File: src/rtl/peripheral_bb_pkg.sv
// Shared definitions for the peripheral Wishbone arbiter slice.
//   CTI_*        : Wishbone B3 cycle type identifiers (passed through, not interpreted)
//   arb_state_t  : arbiter FSM states (ARB_ABORT is only reachable with PERIPHERAL_ARB_TIMEOUT_EN)
package peripheral_bb_pkg;

    localparam logic [2:0] CTI_CLASSIC = 3'b000;
    localparam logic [2:0] CTI_CONST   = 3'b001;
    localparam logic [2:0] CTI_INC     = 3'b010;
    localparam logic [2:0] CTI_EOB     = 3'b111;

    typedef enum logic [1:0] {
        ARB_IDLE  = 2'd0,
        ARB_BUSY  = 2'd1,
        ARB_ABORT = 2'd2
    } arb_state_t;

endpackage

File: src/rtl/peripheral_arb_rr_bb.sv
// Combinational round-robin picker.
//   req : request vector, one bit per master
//   ptr : index of the last winner; scanning starts at ptr+1 and wraps mod NM
//   gnt : one-hot winner, 0 when no request
//   idx : winner index (0 when no request)
module peripheral_arb_rr_bb #(
    parameter int unsigned NM = 4,
    parameter int unsigned IW = $clog2(NM)
) (
    input  logic [NM-1:0] req,
    input  logic [IW-1:0] ptr,
    output logic [NM-1:0] gnt,
    output logic [IW-1:0] idx
);

    logic [IW-1:0] k;
    logic          found;

    // First requester after the pointer wins; the pointer itself is checked last.
    always_comb begin
        gnt   = '0;
        idx   = '0;
        found = 1'b0;
        k     = '0;
        for (int unsigned i = 1; i <= NM; i++) begin
            k = IW'((32'(ptr) + i) % NM);
            if (!found && req[k]) begin
                found  = 1'b1;
                gnt[k] = 1'b1;
                idx    = k;
            end
        end
    end

endmodule

File: src/rtl/peripheral_arbiter_bb.sv
// Round-robin Wishbone B3 arbiter: NM masters share one slave port. The grant is
// held for the whole wb_cyc so classic and CTI/BTE bursts are never split, and
// one bus-idle cycle separates consecutive grants.
// Optional feature macro: PERIPHERAL_ARB_TIMEOUT_EN (stall timeout -> err + ABORT).
// Ports:
//   wb_clk, wb_rst           clock, asynchronous active-high reset
//   wbm_*_i                  packed master requests, master m at [m*W +: W]
//   wbm_dat/ack/err/rty_o    responses, routed only to the granted master
//   wbs_*_o                  slave-side copy of the granted master's signals
//   wbs_dat/ack/err/rty_i    slave responses
//   grant_o                  one-hot current grant, 0 when idle
module peripheral_arbiter_bb
    import peripheral_bb_pkg::*;
#(
    parameter int unsigned DW      = 32,
    parameter int unsigned AW      = 32,
    parameter int unsigned NM      = 4,
    parameter int unsigned TIMEOUT = 255
) (
    input  logic                   wb_clk,
    input  logic                   wb_rst,
    input  logic [NM*AW-1:0]       wbm_adr_i,
    input  logic [NM*DW-1:0]       wbm_dat_i,
    input  logic [NM*(DW/8)-1:0]   wbm_sel_i,
    input  logic [NM-1:0]          wbm_we_i,
    input  logic [NM-1:0]          wbm_cyc_i,
    input  logic [NM-1:0]          wbm_stb_i,
    input  logic [NM*3-1:0]        wbm_cti_i,
    input  logic [NM*2-1:0]        wbm_bte_i,
    output logic [NM*DW-1:0]       wbm_dat_o,
    output logic [NM-1:0]          wbm_ack_o,
    output logic [NM-1:0]          wbm_err_o,
    output logic [NM-1:0]          wbm_rty_o,
    output logic [AW-1:0]          wbs_adr_o,
    output logic [DW-1:0]          wbs_dat_o,
    output logic [DW/8-1:0]        wbs_sel_o,
    output logic                   wbs_we_o,
    output logic                   wbs_cyc_o,
    output logic                   wbs_stb_o,
    output logic [2:0]             wbs_cti_o,
    output logic [1:0]             wbs_bte_o,
    input  logic [DW-1:0]          wbs_dat_i,
    input  logic                   wbs_ack_i,
    input  logic                   wbs_err_i,
    input  logic                   wbs_rty_i,
    output logic [NM-1:0]          grant_o
);

    localparam int unsigned SW = DW / 8;
    localparam int unsigned IW = $clog2(NM);

    if (NM < 2 || NM > 16 || TIMEOUT == 0) begin : g_bad_param
        $error("peripheral_arbiter_bb: NM must be 2..16 and TIMEOUT nonzero");
    end

    arb_state_t    state, state_nxt;
    logic [NM-1:0] grant_nxt, rr_gnt, err_route;
    logic [IW-1:0] ptr, ptr_nxt, rr_idx;
    logic          busy, tmo_err;

`ifdef PERIPHERAL_ARB_TIMEOUT_EN
    localparam int unsigned TW = $clog2(TIMEOUT + 1);
    logic [TW-1:0] cnt, cnt_nxt;
    logic          slv_resp;
    assign slv_resp = wbs_ack_i | wbs_err_i | wbs_rty_i;
`endif

    assign busy = (state == ARB_BUSY);

    peripheral_arb_rr_bb #(.NM(NM), .IW(IW)) u_rr (
        .req (wbm_cyc_i),
        .ptr (ptr),
        .gnt (rr_gnt),
        .idx (rr_idx)
    );

    // State register; reset points at NM-1 so master 0 wins first.
    always_ff @(posedge wb_clk or posedge wb_rst) begin
        if (wb_rst) begin
            state   <= ARB_IDLE;
            grant_o <= '0;
            ptr     <= IW'(NM - 1);
`ifdef PERIPHERAL_ARB_TIMEOUT_EN
            cnt     <= '0;
`endif
        end else begin
            state   <= state_nxt;
            grant_o <= grant_nxt;
            ptr     <= ptr_nxt;
`ifdef PERIPHERAL_ARB_TIMEOUT_EN
            cnt     <= cnt_nxt;
`endif
        end
    end

    // Next-state logic; ptr doubles as the granted index while not idle.
    always_comb begin
        state_nxt = state;
        grant_nxt = grant_o;
        ptr_nxt   = ptr;
        tmo_err   = 1'b0;
`ifdef PERIPHERAL_ARB_TIMEOUT_EN
        cnt_nxt   = cnt;
`endif
        case (state)
            ARB_IDLE: begin
                if (|wbm_cyc_i) begin
                    state_nxt = ARB_BUSY;
                    grant_nxt = rr_gnt;
                    ptr_nxt   = rr_idx;
                end
            end
            ARB_BUSY: begin
                if (!wbm_cyc_i[ptr]) begin
                    state_nxt = ARB_IDLE;
                    grant_nxt = '0;
                end
`ifdef PERIPHERAL_ARB_TIMEOUT_EN
                else if (slv_resp) begin
                    cnt_nxt = '0;
                end else if (wbs_stb_o) begin
                    if (cnt == TW'(TIMEOUT - 1)) begin
                        tmo_err   = 1'b1;
                        state_nxt = ARB_ABORT;
                    end else begin
                        cnt_nxt = cnt + TW'(1);
                    end
                end
`endif
            end
`ifdef PERIPHERAL_ARB_TIMEOUT_EN
            ARB_ABORT: begin
                if (!wbm_cyc_i[ptr]) begin
                    state_nxt = ARB_IDLE;
                    grant_nxt = '0;
                end
            end
`endif
            default: begin
                state_nxt = ARB_IDLE;
                grant_nxt = '0;
            end
        endcase
`ifdef PERIPHERAL_ARB_TIMEOUT_EN
        if (state_nxt != ARB_BUSY) cnt_nxt = '0;
`endif
    end

    // Request mux and response demux; everything is 0 with no grant, and cyc/stb and
    // responses are blocked outside BUSY.
    always_comb begin
        wbs_adr_o = '0;
        wbs_dat_o = '0;
        wbs_sel_o = '0;
        wbs_we_o  = 1'b0;
        wbs_cyc_o = 1'b0;
        wbs_stb_o = 1'b0;
        wbs_cti_o = '0;
        wbs_bte_o = '0;
        wbm_dat_o = '0;
        wbm_ack_o = '0;
        err_route = '0;
        wbm_rty_o = '0;
        for (int unsigned m = 0; m < NM; m++) begin
            if (grant_o[m]) begin
                wbs_adr_o = wbm_adr_i[m*AW +: AW];
                wbs_dat_o = wbm_dat_i[m*DW +: DW];
                wbs_sel_o = wbm_sel_i[m*SW +: SW];
                wbs_we_o  = wbm_we_i[m];
                wbs_cyc_o = wbm_cyc_i[m] & busy;
                wbs_stb_o = wbm_stb_i[m] & wbm_cyc_i[m] & busy;
                wbs_cti_o = wbm_cti_i[m*3 +: 3];
                wbs_bte_o = wbm_bte_i[m*2 +: 2];
                if (busy) begin
                    wbm_dat_o[m*DW +: DW] = wbs_dat_i;
                    wbm_ack_o[m]          = wbs_ack_i;
                    err_route[m]          = wbs_err_i;
                    wbm_rty_o[m]          = wbs_rty_i;
                end
            end
        end
    end

    // Timeout error is injected toward the granted master alongside slave errors.
    assign wbm_err_o = err_route | (tmo_err ? grant_o : '0);

endmodule

File: config.mk
export PLATFORM = ihp-sg13g2
export DESIGN_NAME = peripheral_arbiter_bb
export DESIGN_NICKNAME = d
export VERILOG_FILES = /design/src/rtl/peripheral_bb_pkg.sv /design/src/rtl/peripheral_arb_rr_bb.sv /design/src/rtl/peripheral_arbiter_bb.sv
export SDC_FILE = /design/constraint.sdc
export NUM_CORES = 1
export LEC_CHECK = 0
export BUFFER_PORTS_ARGS = -buffer_cell sg13g2_buf_2
export CAP_MARGIN = 5
export CELL_PAD_IN_SITES_DETAIL_PLACEMENT = 0
export CELL_PAD_IN_SITES_GLOBAL_PLACEMENT = 1
export CORE_UTILIZATION = 19
export CTS_CLUSTER_SIZE = 8
export DETAILED_ROUTE_END_ITERATION = 7
export PLACE_DENSITY_LB_ADDON = 0.1
export RECOVER_POWER = 100
export SLEW_MARGIN = 20
export SYNTH_ARGS = -nofsm -noshare
export SYNTH_HDL_FRONTEND = slang
export SYNTH_HIERARCHICAL = 1
export SYNTH_SLANG_ARGS = --single-unit
File: constraint.sdc
create_clock -name wb_clk -period 1 [get_ports wb_clk]
set_input_delay 0.2 -clock wb_clk [delete_from_list [all_inputs] [get_ports wb_clk]]
set_output_delay 0.2 -clock wb_clk [all_outputs]
set_load 0.02 [all_outputs]
## After elaboration in Yosys (flattened, before gate mapping)

Cells that the tools add are included.

- Add/sub/neg operators: 4
- Multiply operators: 0
- Divide/modulo/power cells: 0
- $lt $le $gt $ge: 9
- Eq/ne operators: 3
- Shift-type cells: 0
- Muxes and demuxes: 87
- Bitwise gates (word level): 15
- Reduce and logical (&&, ||, !) cells: 14

Operator list:

| operator | count |
|---|---|
| 32-bit two-way mux | 13 |
| 4-bit two-way mux | 10 |
| 1-bit two-way mux | 39 |
| 2-bit two-way mux | 10 |
| 2-bit by 3-bit less-than comparator with 1-bit output (second input constant) | 5 |
| 1-bit bitwise AND | 12 |
| 3-bit two-way mux | 4 |
| 4-bit bitwise OR | 3 |
| 1-bit binary-select mux with 2-bit select | 5 |
| 1-bit demux with 2-bit select | 4 |
| 2-bit by 1-bit >= comparator with 1-bit output (second input constant) | 4 |
| 4-bit case mux with 2 select lines | 1 |
| 1-bit logical AND | 7 |
| 2-bit by 1-bit adder with 2-bit output (second input constant) | 2 |
| 2-bit adder (second input constant) | 2 |
| 2-bit inequality test (second input constant) | 2 |
| 2-bit case mux with 2 select lines | 1 |
| 2-bit AND reduction | 2 |
| 4-bit OR reduction | 1 |
| 1-bit zero test | 3 |
| 2-bit by 1-bit equality test with 1-bit output (second input constant) | 1 |
| 2-bit zero test | 1 |

- Bits in registers: 8
- Latch bits: 0
- Bits in writable memories: 0
- ROM bits: 0
- Bits of input ports: 341
- Output and inout port bits: 220
- Logic and storage cells: 135
- Memories kept: 0

## Longest topological paths before layout

Gate-level depths: netlist of run 1.

- Word-level depth: 15
- Depth in mapped cells: 8
- Gate-level depth less buffers: 6

## Modules after synthesis

The synthesis of run 1 kept the hierarchy.

By module, submodules not included:

| module | times used | cells an instance | area an instance (um^2) | seq. area each (um^2) |
|---|---|---|---|---|
| peripheral_arbiter_bb | 1 | 560 | 6,216.1 | 342.9 |
| peripheral_arb_rr_bb | 1 | 37 | 332.0 | 0.0 |

## Least setup slack after synthesis of run 1

No wires, ideal clock.

- Path type: register -> output
- Start point: register grant_o[1]
- End point: output port wbs_adr_o[0]
- Arrival time: 938 ps
- Data required time: 800 ps
- Setup slack: -138 ps
- Stages on the path, launching flop included: 9
- Path buffers: 4
- Path through: dfrbpq_1 -> buf_8 -> nor2b_2 -> buf_8 -> buf_16 -> buf_16 -> a221oi_1 -> nor3_1 -> a21o_1

- Word-level cells in the longest chain between the ends: 3

Ends and longest elaborated chain:

| item | RTL line | RTL |
|---|---|---|
| start, declared | peripheral_arbiter_bb.sv:46 | `output logic [NM-1:0] grant_o` |
| start signal, assigned | peripheral_arbiter_bb.sv:88 | `grant_o <= grant_nxt;` |
| 32-bit two-way mux (3 in series) | peripheral_arbiter_bb.sv:165 | `if (grant_o[m]) begin` |
| end, declared | peripheral_arbiter_bb.sv:34 | `output logic [AW-1:0] wbs_adr_o,` |

No other way between the ends.

## Worst setup path in the final report of run 1

- Start point: register grant_o[0]
- End point: output port wbs_dat_o[13]

- Word-level cells in the longest chain between the ends: 4

Ends and longest elaborated chain:

| item | RTL line | RTL |
|---|---|---|
| 32-bit two-way mux (4 in series) | peripheral_arbiter_bb.sv:165 |  |
| end, declared | peripheral_arbiter_bb.sv:35 | `output logic [DW-1:0] wbs_dat_o,` |

No other way between the ends.

==> results of run 1 <==
==> where the power goes <==
group          total, mW  internal (mW)  switching, mW
Clock              0.306          0.223         0.0822
Sequential         0.640          0.562         0.0783
Combinational       16.3           8.75           7.52
Total               17.2           9.53           7.68
==> area by class of cell <==
cell class	instances	share of cell area, %
Clock buffer	3	0.4685
Clock inverter	1	0.03604
Timing Repair Buffer	724	60.73
Inverter	13	0.4805
Sequential cell	7	2.330
Multi-Input combinational cell	507	35.95
==> timing repair <==
item	4_1_cts	5_1_grt
setup buffers	10	5
resized for setup	131	76
endpoints found under the setup margin	218	216
pin swaps	22	18
==> cells in the final DEF (no fill, tap or decap), drive strengths merged <==
cell type,instances
a22oi,1
nand2,9
nor3,75
mux2,1
nand3,8
or2,1
and2,147
o21ai,15
a221oi,76
mux4,1
inv,14
dfrbpq,7
a21o,75
nor2,84
nor4,1
nor2b,3
a21oi,7
buf,727
nand2b,3
==> kinds of logic (layout without fill, tap and decap cells) <==
logic type / after synthesis / count (layout) / synth area share (%)
flip-flops: 7 / 7 / 5.237
AND/OR/NAND/NOR: 331 / 331 / 43.59
AO/OA/AOI/OAI: 174 / 174 / 34.61
buffers and inverters: 83 / 741 / 15.68
multiplexers: 2 / 2 / 0.8867
==> state kept, by name, summed over array words and instances, names as in the netlist <==
register	cells
grant_o	4
state	1
ptr	2
==> layer usage <==
| layer | GRT usage (%) | vias to the layer above |
|---|---|---|
| Metal1 | - | 3461 |
| Metal5 | 0 | - |
| Metal2 | 22.74 | 3124 |
| Metal3 | 19.81 | 95 |
| Metal4 | 0 | 0 |
==> worst reg2reg max path: cells and delay by family, from the launching register on <==
family	cells	stage delay, ps
mux	1	260
compound gates	2	240
flops	1	170
buf+inv	1	100
==> worst max path at each step <==
stage	from	to	cells past startpoint	slack [ps]
5_1_grt	grant_o[0]	wbs_dat_o[13]	8	-380
4_1_cts	grant_o[2]	wbs_adr_o[22]	9	-300
6_report	grant_o[0]	wbs_dat_o[13]	8	-340
2_1_floorplan	grant_o[1]	wbs_adr_o[0]	8	-80
3_5_place_dp	grant_o[2]	wbs_adr_o[14]	9	-640
3_3_place_gp	grant_o[1]	wbs_dat_o[5]	7	-190
==> Yosys cell counts <==
cell / number / area, sq um
and2_1: 147 / 1334
mux2_2: 1 / 19.96
buf_4: 9 / 130.6
nand2_1: 9 / 65.32
a21oi_1: 7 / 63.50
buf_2: 30 / 272.2
nor2_2: 1 / 10.89
nor2b_2: 1 / 12.70
dfrbpq_1: 7 / 342.9
nand3_1: 8 / 72.58
buf_1: 19 / 137.9
or2_1: 1 / 9.072
nor4_2: 1 / 21.77
nor2_1: 83 / 602.4
nand2b_1: 3 / 27.22
buf_8: 6 / 141.5
a22oi_1: 1 / 10.85
mux4_1: 1 / 38.10
a21o_1: 75 / 952.6
o21ai_1: 15 / 136.1
nor2b_1: 2 / 18.14
nor3_1: 75 / 680.4
inv_1: 12 / 65.32
buf_16: 6 / 272.2
inv_2: 1 / 7.258
a221oi_1: 76 / 1103
==> run_results.csv, run 1 <==
group,metric,value,unit
outcome,status,"finished, violations left",
outcome,violations,"setup timing",
yosys,seq_area_frac_synth,5.237,%
die,ios,561,
setup_path,cp-end-kind,"output pin",
setup_path,critPathTopFamily,"buffers and inverters",
power,irDropWorstVdd,17.55,mV
placement,portBuffers,560,
finish,fin_nets,1597,
timing,final.setup_skew,0.1921,ps
cts,htreeDepth,1,
yosys,ys_warn_count,4,
cts,clock_latency,120,ps
finish,seqCellArea,352.0,sq um
setup_path,start_kind,"register",
global_routing,grt.overflow.total,0,
yosys,synth.distinct_cells,26,
drt,wl_metal3,22.23,mm
cts,cts_buffers,3,
setup_path,reg2reg_from,"ptr[1]",
yosys,syn_inst,597,
setup_path,crit_chain,"nor2b_2, buf_8, buf_1, buf_8, a221oi_1, nor3_2, a21o_1, buf_2",
setup_path,path_common_cell,"buf_8",
drt,initialDrtViolationCount,343,
timing,slew_headroom,91.63,%
placement,post-place-ws,-640.4,ps
drt,routed_wl,42.30,mm
yosys,synthesis.area,0.006548,sq mm
cts,clock_sinks,7,
drt,drc,0,
drt,ant_nets,0,
power,p_leak,1328,nW
cts,cts.clk_slew.worst_paths,20,ps
global_routing,first_global_vias,7172,
cts,ctsHoldBuffers,0,
setup_path,critPathKind,"register to output pin",
finish,fin_util,44.93,%
global_routing,grt_pass1_wl,57.23,mm
timing,setup_viol_count_final,211,
drt,metal2_length,19.49,mm
finish,syn_to_final_growth,130.7,%
finish,finalInstanceArea,0.01510,sq mm
timing,worst_hold_slack,321.3,ps
drt,maxUsedRoutingLayer,"Metal4",
die,fp.dieH,220.6,um
global_routing,grt_use_total,10.60,%
setup_path,crit_required,800,ps
placement,post-place-cells,1238,
drt,drt-pass1-iter-count,4,
finish,fin_cells,1255,
yosys,synth_area_per_cell,10.97,sq um
worst_hold_path,holdPathEnd,"ptr[0]",
setup_path,arrival,1140,ps
die,dieArea,0.04868,sq mm
die,start_util,19.48,%
finish,diodes,0,
worst_hold_path,hold_start,"ptr[0]",
die,core_area,0.03362,sq mm
finish,drive_gt1_share,57.85,%
timing,timing.final.ws_setup,-340.7,ps
timing,post-route-period-util,134.1,%
setup_path,r2r_cells,4,
die,die_w,220.6,um
placement,gp_congestion,0.6682,
timing,worst_pin_slew,210.0,ps
yosys,synth-seq-cells,7,
timing,fanout_violations,0,
finish,multiInputGateArea,0.005431,sq mm
setup_path,cp_max_fo,8,
drt,route.metal4.wl,575,um
drt,wl_per_cell,33.70,um
setup_path,r2r_end,"grant_o[3]",
finish,nFillCells,2138,
power,p_per_area,1140,mW/mm^2
setup_path,cp.buffers_inverters,4,
worst_hold_path,min_path_cells,2,
timing,maxSlewViolCount,0,
flow_run,drv_cap,0,
timing,period_minus_slack,1341,ps
die,tap-cell-count,0,
placement,place_area,0.01272,sq mm
power,finalPower,17.21,mW
die,num_rows,48,
setup_path,cpPeakStageDelay,190,ps
global_routing,grt_max_degree,9,
cts,ctsLongestPathBuffers,2,
placement,hpwl,37.44,mm
yosys,synth_fp_nets,938,
setup_path,reg2reg_setup_slack,100,ps
cts,root_buffer,"buf_8",
timing,rsz0062_at_grt,"true",
worst_hold_path,hold_path_class,"register to register",
timing,hold_viol,0,
global_routing,antenna_found_initial,0,
drt,viasPerCell,5.323,
timing,fin_tns_setup,-33990,ps
drt,route.vias.total,6680,
setup_path,crit_path_top_delay_cell,"a221oi_1",
cts,cts_tree,"built",
timing,fmax,0.7459,GHz
No activity file was read; power rests on OpenSTA's default activity.
==> run 2, diff against run 1 <==
CORE_UTILIZATION = 23   (was 19)
clock period = 1.7 ns   (was 1 ns; I/O delays follow)
==> run 2 against run 1 <==
Net effect: the run now ends clean; wire length is 6.1% lower; highest routed layer is now Metal5; combinational power is 60% lower; die area is 15% lower; hold slack better by 1.2 ps; sequential share of layout area is 0.68 points higher; core utilization is 3.9 points lower; largest power group unchanged; final cell count is 3.2% lower; via count is 1.4% lower; global-route usage is 1.4 points higher; first-iteration DRC count is 14% lower; design area is 24% lower.
==> run_results.csv, run 2 (same netlist as run 1, synthesis figures left out) <==
group,metric,value,unit
die,start_util,23.44,%
worst_hold_path,hold_start,"ptr[0]",
setup_path,start_kind,"register",
power,irDropWorstVdd,11.99,mV
die,ios,561,
finish,drive_gt1_share,33.17,%
setup_path,crit_cells,8,
drt,wl_metal3,21.05,mm
timing,fanout_violations,0,
global_routing,grt.overflow.total,0,
power,p_leak,1064,nW
die,num_rows,44,
drt,ant_nets,0,
timing,setup_viol_count_final,0,
cts,ctsHoldBuffers,0,
drt,routed_wl,39.74,mm
timing,final.setup_skew,2.641,ps
finish,largest_registers,"grant_o (4), ptr (2), state (1)",
setup_path,cpPeakStageDelay,190,ps
drt,wl_per_cell,32.71,um
die,fp.dieH,203.7,um
placement,portBuffers,560,
timing,maxSlewViolCount,0,
cts,cts_setup_buffers,0,
finish,syn_to_final_growth,75.17,%
finish,largest_register_ffs,4,
global_routing,grt_max_degree,9,
drt,metal2_length,17.77,mm
global_routing,grt_use_total,12.00,%
setup_path,crit_path_top_delay_cell,"dfrbpq_1",
setup_path,critPathTopFamily,"buffers and inverters",
timing,slew_headroom,86.81,%
drt,drc,0,
setup_path,crit_required,1360,ps
finish,fin_cells,1215,
placement,post-place-cells,1211,
timing,worst_hold_slack,322.6,ps
cts,cts_tree,"built",
setup_path,cp-end-kind,"output pin",
cts,htreeDepth,1,
finish,mostFrequentLayoutCell,"buf_2",
die,dieArea,0.04151,sq mm
power,p_per_area,615.1,mW/mm^2
setup_path,r2r_end,"ptr[0]",
placement,gp_congestion,0.6859,
cts,clock_latency,120,ps
setup_path,reg2reg_from,"ptr[1]",
timing,timing.final.ws_setup,94.81,ps
placement,place_area,0.01169,sq mm
finish,layout_common_cells,"buf_2, buf_1, and2_1",
cts,ctsLongestPathBuffers,2,
timing,hold_viol,0,
global_routing,first_global_vias,6897,
placement,hpwl,36.21,mm
worst_hold_path,min_path_cells,2,
cts,cts.clk_slew.worst_paths,20,ps
drt,drt-pass1-iter-count,4,
drt,viasPerCell,5.421,
die,tap-cell-count,0,
worst_hold_path,hold_path_class,"register to register",
die,die_w,203.7,um
drt,route.metal4.wl,887,um
timing,worst_pin_slew,330.8,ps
timing,fin_tns_setup,0,ps
timing,post-route-period-util,94.42,%
drt,route.vias.total,6586,
setup_path,crit_chain,"nor2b_2, buf_8, buf_2, buf_2, a221oi_1, nor3_1, a21o_1, buf_1",
drt,maxUsedRoutingLayer,"Metal5",
global_routing,antenna_found_initial,0,
finish,top_register,"grant_o",
die,core_area,0.02794,sq mm
setup_path,path_common_cell,"buf_2",
finish,diodes,0,
setup_path,cp.buffers_inverters,4,
setup_path,crit_start,"grant_o[0]",
worst_hold_path,holdPathEnd,"ptr[0]",
finish,finalInstanceArea,0.01147,sq mm
setup_path,r2r_cells,6,
global_routing,grt_pass1_wl,54.70,mm
flow_run,drv_cap,0,
power,finalPower,7.056,mW
timing,rsz0062_at_grt,"false",
cts,cts_buffers,3,
timing,fmax,0.6230,GHz
timing,period_minus_slack,1605,ps
setup_path,cp_max_fo,8,
finish,fin_util,41.05,%
setup_path,arrival,1270,ps
finish,fin_nets,1557,
cts,clock_sinks,7,
outcome,status,"finished clean",
placement,post-place-ws,26.36,ps
drt,initialDrtViolationCount,294,
setup_path,reg2reg_setup_slack,670,ps
cts,root_buffer,"buf_8",
setup_path,critPathKind,"register to output pin",
-- run 2: cell count changes in the layout (fill, tap and decap cells not counted), moves of 4 or more --
cell      change
buf_4        -15
and2_1       +11
and2_2       -11
buf_1       +239
buf_16       -21
nor3_1       +27
nor3_2       -27
dfrbpq_2      -4
buf_2       -122
dfrbpq_1      +4
buf_8       -121
-- run 2: area by class of cell --
cell class                 instances  area [sq um]
clock buffer                       3         70.76
inverter                          13         72.58
sequential                         7         344.7
multi-input combinational        507          5200
fill                            2025         16470
clock inverter                     1         5.443
timing repair buffer             684          5777
-- run 2: worst reg2reg max path: stages, from the launching register on --
cell      delay (ps)
dfrbpq_1         200
inv_1            130
buf_1            160
mux2_2           200
a22oi_1           80
o21ai_1           70
a21oi_1           70
-- run 2: how the worst max path moves through the flow --
| stage | slack [ps] | end |
|---|---|---|
| 6_report | 90 | wbs_bte_o[0] |
| 5_1_grt | 5 | wbs_adr_o[25] |
| 4_1_cts | 30 | wbs_adr_o[22] |
| 3_5_place_dp | 30 | wbs_adr_o[22] |
| 3_3_place_gp | 250 | wbs_dat_o[7] |
| 2_1_floorplan | 420 | wbs_adr_o[0] |
-- run 2: routing by layer --
layer	up-vias	global-route usage [%]
Metal1	3378	-
Metal5	-	0
Metal3	126	22.30
Metal2	3080	25.67
Metal4	2	0.2469
-- run 2: report_power, final --
part           internal (mW)  total [mW]  switching [mW]
sequential             0.324       0.391          0.0668
clock                  0.131       0.184          0.0519
combinational           2.64        6.48            3.85
-- run 2: repair_timing --
action / CTS / global route
endpoints found under the setup margin: 24 / 27
endpoints found under the hold margin: 0 / 0
gates resized for setup: 4 / 10
==> run 3, diff against run 2 <==
CTS_BUF_LIST = sg13g2_buf_4   (was not set)
==> run 3 against run 2 <==
Net effect: hold slack better by 3.7 ps; register-to-register slack about the same; count of clock-buffer cells in the layout is the same; wire length about the same; die area unchanged; flip-flop and latch count unchanged; final cell count did not move.
==> run_results.csv, run 3 (same netlist as run 1, synthesis figures left out) <==
group,metric,value,unit
timing,fanout_violations,0,
finish,drive_gt1_share,35.06,%
die,num_rows,44,
global_routing,grt_use_total,11.99,%
setup_path,start_kind,"register",
timing,rsz0062_at_grt,"false",
placement,portBuffers,560,
drt,viasPerCell,5.444,
timing,post-route-period-util,94.77,%
finish,top_register,"grant_o",
outcome,status,"finished clean",
setup_path,arrival,1270,ps
finish,largest_register_ffs,4,
finish,syn_to_final_growth,75.48,%
setup_path,crit_required,1360,ps
global_routing,antenna_found_initial,0,
timing,hold_viol,0,
drt,route.vias.total,6615,
setup_path,crit_start,"grant_o[0]",
die,dieArea,0.04151,sq mm
placement,gp_congestion,0.6859,
power,p_leak,1064,nW
global_routing,grt_max_degree,9,
worst_hold_path,hold_start,"ptr[0]",
timing,timing.final.ws_setup,88.89,ps
power,finalPower,7.053,mW
timing,maxSlewViolCount,0,
setup_path,crit_chain,"nor2b_2, buf_8, buf_4, buf_2, a221oi_1, nor3_1, a21o_1, buf_1",
cts,clock_latency,170,ps
worst_hold_path,hold_path_class,"register to register",
setup_path,critPathKind,"register to output pin",
finish,fin_nets,1557,
cts,htreeDepth,1,
cts,cts.clk_slew.worst_paths,40,ps
placement,hpwl,36.21,mm
setup_path,cp_max_fo,8,
die,ios,561,
power,p_per_area,613.8,mW/mm^2
power,irDropWorstVdd,10.32,mV
timing,worst_hold_slack,326.3,ps
cts,root_buffer,"buf_4",
die,tap-cell-count,0,
flow_run,drv_cap,0,
timing,slew_headroom,86.81,%
die,die_w,203.7,um
finish,nFillCells,2020,
timing,period_minus_slack,1611,ps
setup_path,reg2reg_from,"ptr[1]",
global_routing,grt_pass1_wl,54.67,mm
drt,drt-pass1-iter-count,4,
finish,diodes,0,
timing,fmax,0.6207,GHz
cts,cts_buffers,3,
cts,clock_sinks,7,
finish,largest_registers,"grant_o (4), ptr (2), state (1)",
setup_path,cp-end-kind,"output pin",
drt,wl_per_cell,32.73,um
cts,ctsLongestPathBuffers,2,
drt,ant_nets,0,
timing,worst_pin_slew,330.8,ps
finish,layout_common_cells,"buf_2, buf_1, and2_1",
setup_path,crit_path_top_delay_cell,"dfrbpq_1",
drt,initialDrtViolationCount,328,
setup_path,cpPeakStageDelay,190,ps
die,core_area,0.02794,sq mm
global_routing,grt.overflow.total,0,
timing,final.setup_skew,5.253,ps
global_routing,first_global_vias,6899,
drt,drc,0,
finish,mostFrequentLayoutCell,"buf_2",
cts,cts_tree,"built",
timing,setup_viol_count_final,0,
die,fp.dieH,203.7,um
timing,fin_tns_setup,0,ps
placement,post-place-ws,26.36,ps
die,start_util,23.44,%
drt,routed_wl,39.77,mm
==> run 3: cell types whose count changed in the layout (fill, tap and decap cells not counted) <==
cell   change
buf_8      -3
buf_4      +4
buf_2     +22
buf_1     -23
==> run 3: path summary, 6_finish.rpt <==
path,to,slack (ps),cells after the start
min reg2reg,ptr[0],330,2
min,ptr[0],330,2
max,wbs_bte_o[0],90,8
max reg2reg,ptr[0],670,6
max in group asynchronous,grant_o[3],1140,2
min in group asynchronous,ptr[1],540,2
==> run 3: worst max-delay path, delay by kind of cell, from the launching register on <==
family	cells	cell delay [ps]
DFF	1	190
AOI/OAI and AO/OA	2	180
buffers and inverters	4	430
and+or+nand+nor	2	310
==> run 3: repair_timing <==
item | in CTS | in global routing
gates resized for setup | 6 | 16
endpoints found under the setup margin | 30 | 37
setup buffers | 0 | 0
pin swaps | 0 | 1
gates cloned | 0 | 0
hold buffers | 0 | 0
==> run 3: per-stage QoR <==
step | utilization [%] | cells | cell area [sq um]
detailed placement | 41.85 | 1211 | 11690
CTS | 42.10 | 1215 | 11760
finish | 41.12 | 1215 | 11490
global route | 41.12 | 1215 | 11490
global placement | 41.82 | 1210 | 11690
floorplan | - | 597 | 6548
==> run 3: final cells by class <==
type | count | area (sq um) | area share [%]
timing repair buffer | 684 | 5824 | 50.69
clock buffer | 3 | 43.55 | 0.3790
inverter | 13 | 72.58 | 0.6316
sequential | 7 | 344.7 | 3.000
multi-input combinational | 507 | 5200 | 45.25
clock inverter | 1 | 5.443 | 0.04737
==> run 3: routing by layer <==
layer	share of wire [%]	track usage (%)	wire length, um
Metal4	2.4	0.2469	948
Metal3	53	22.27	21000
Metal2	45	25.64	17760
Metal5	0.16	0	62
==> run 3: where the power goes <==
group	switching, mW	internal (mW)	total, mW
clock network	0.0431	0.0663	0.110
logic	3.85	2.71	6.55
registers	0.0657	0.323	0.389
total	3.96	3.10	7.05
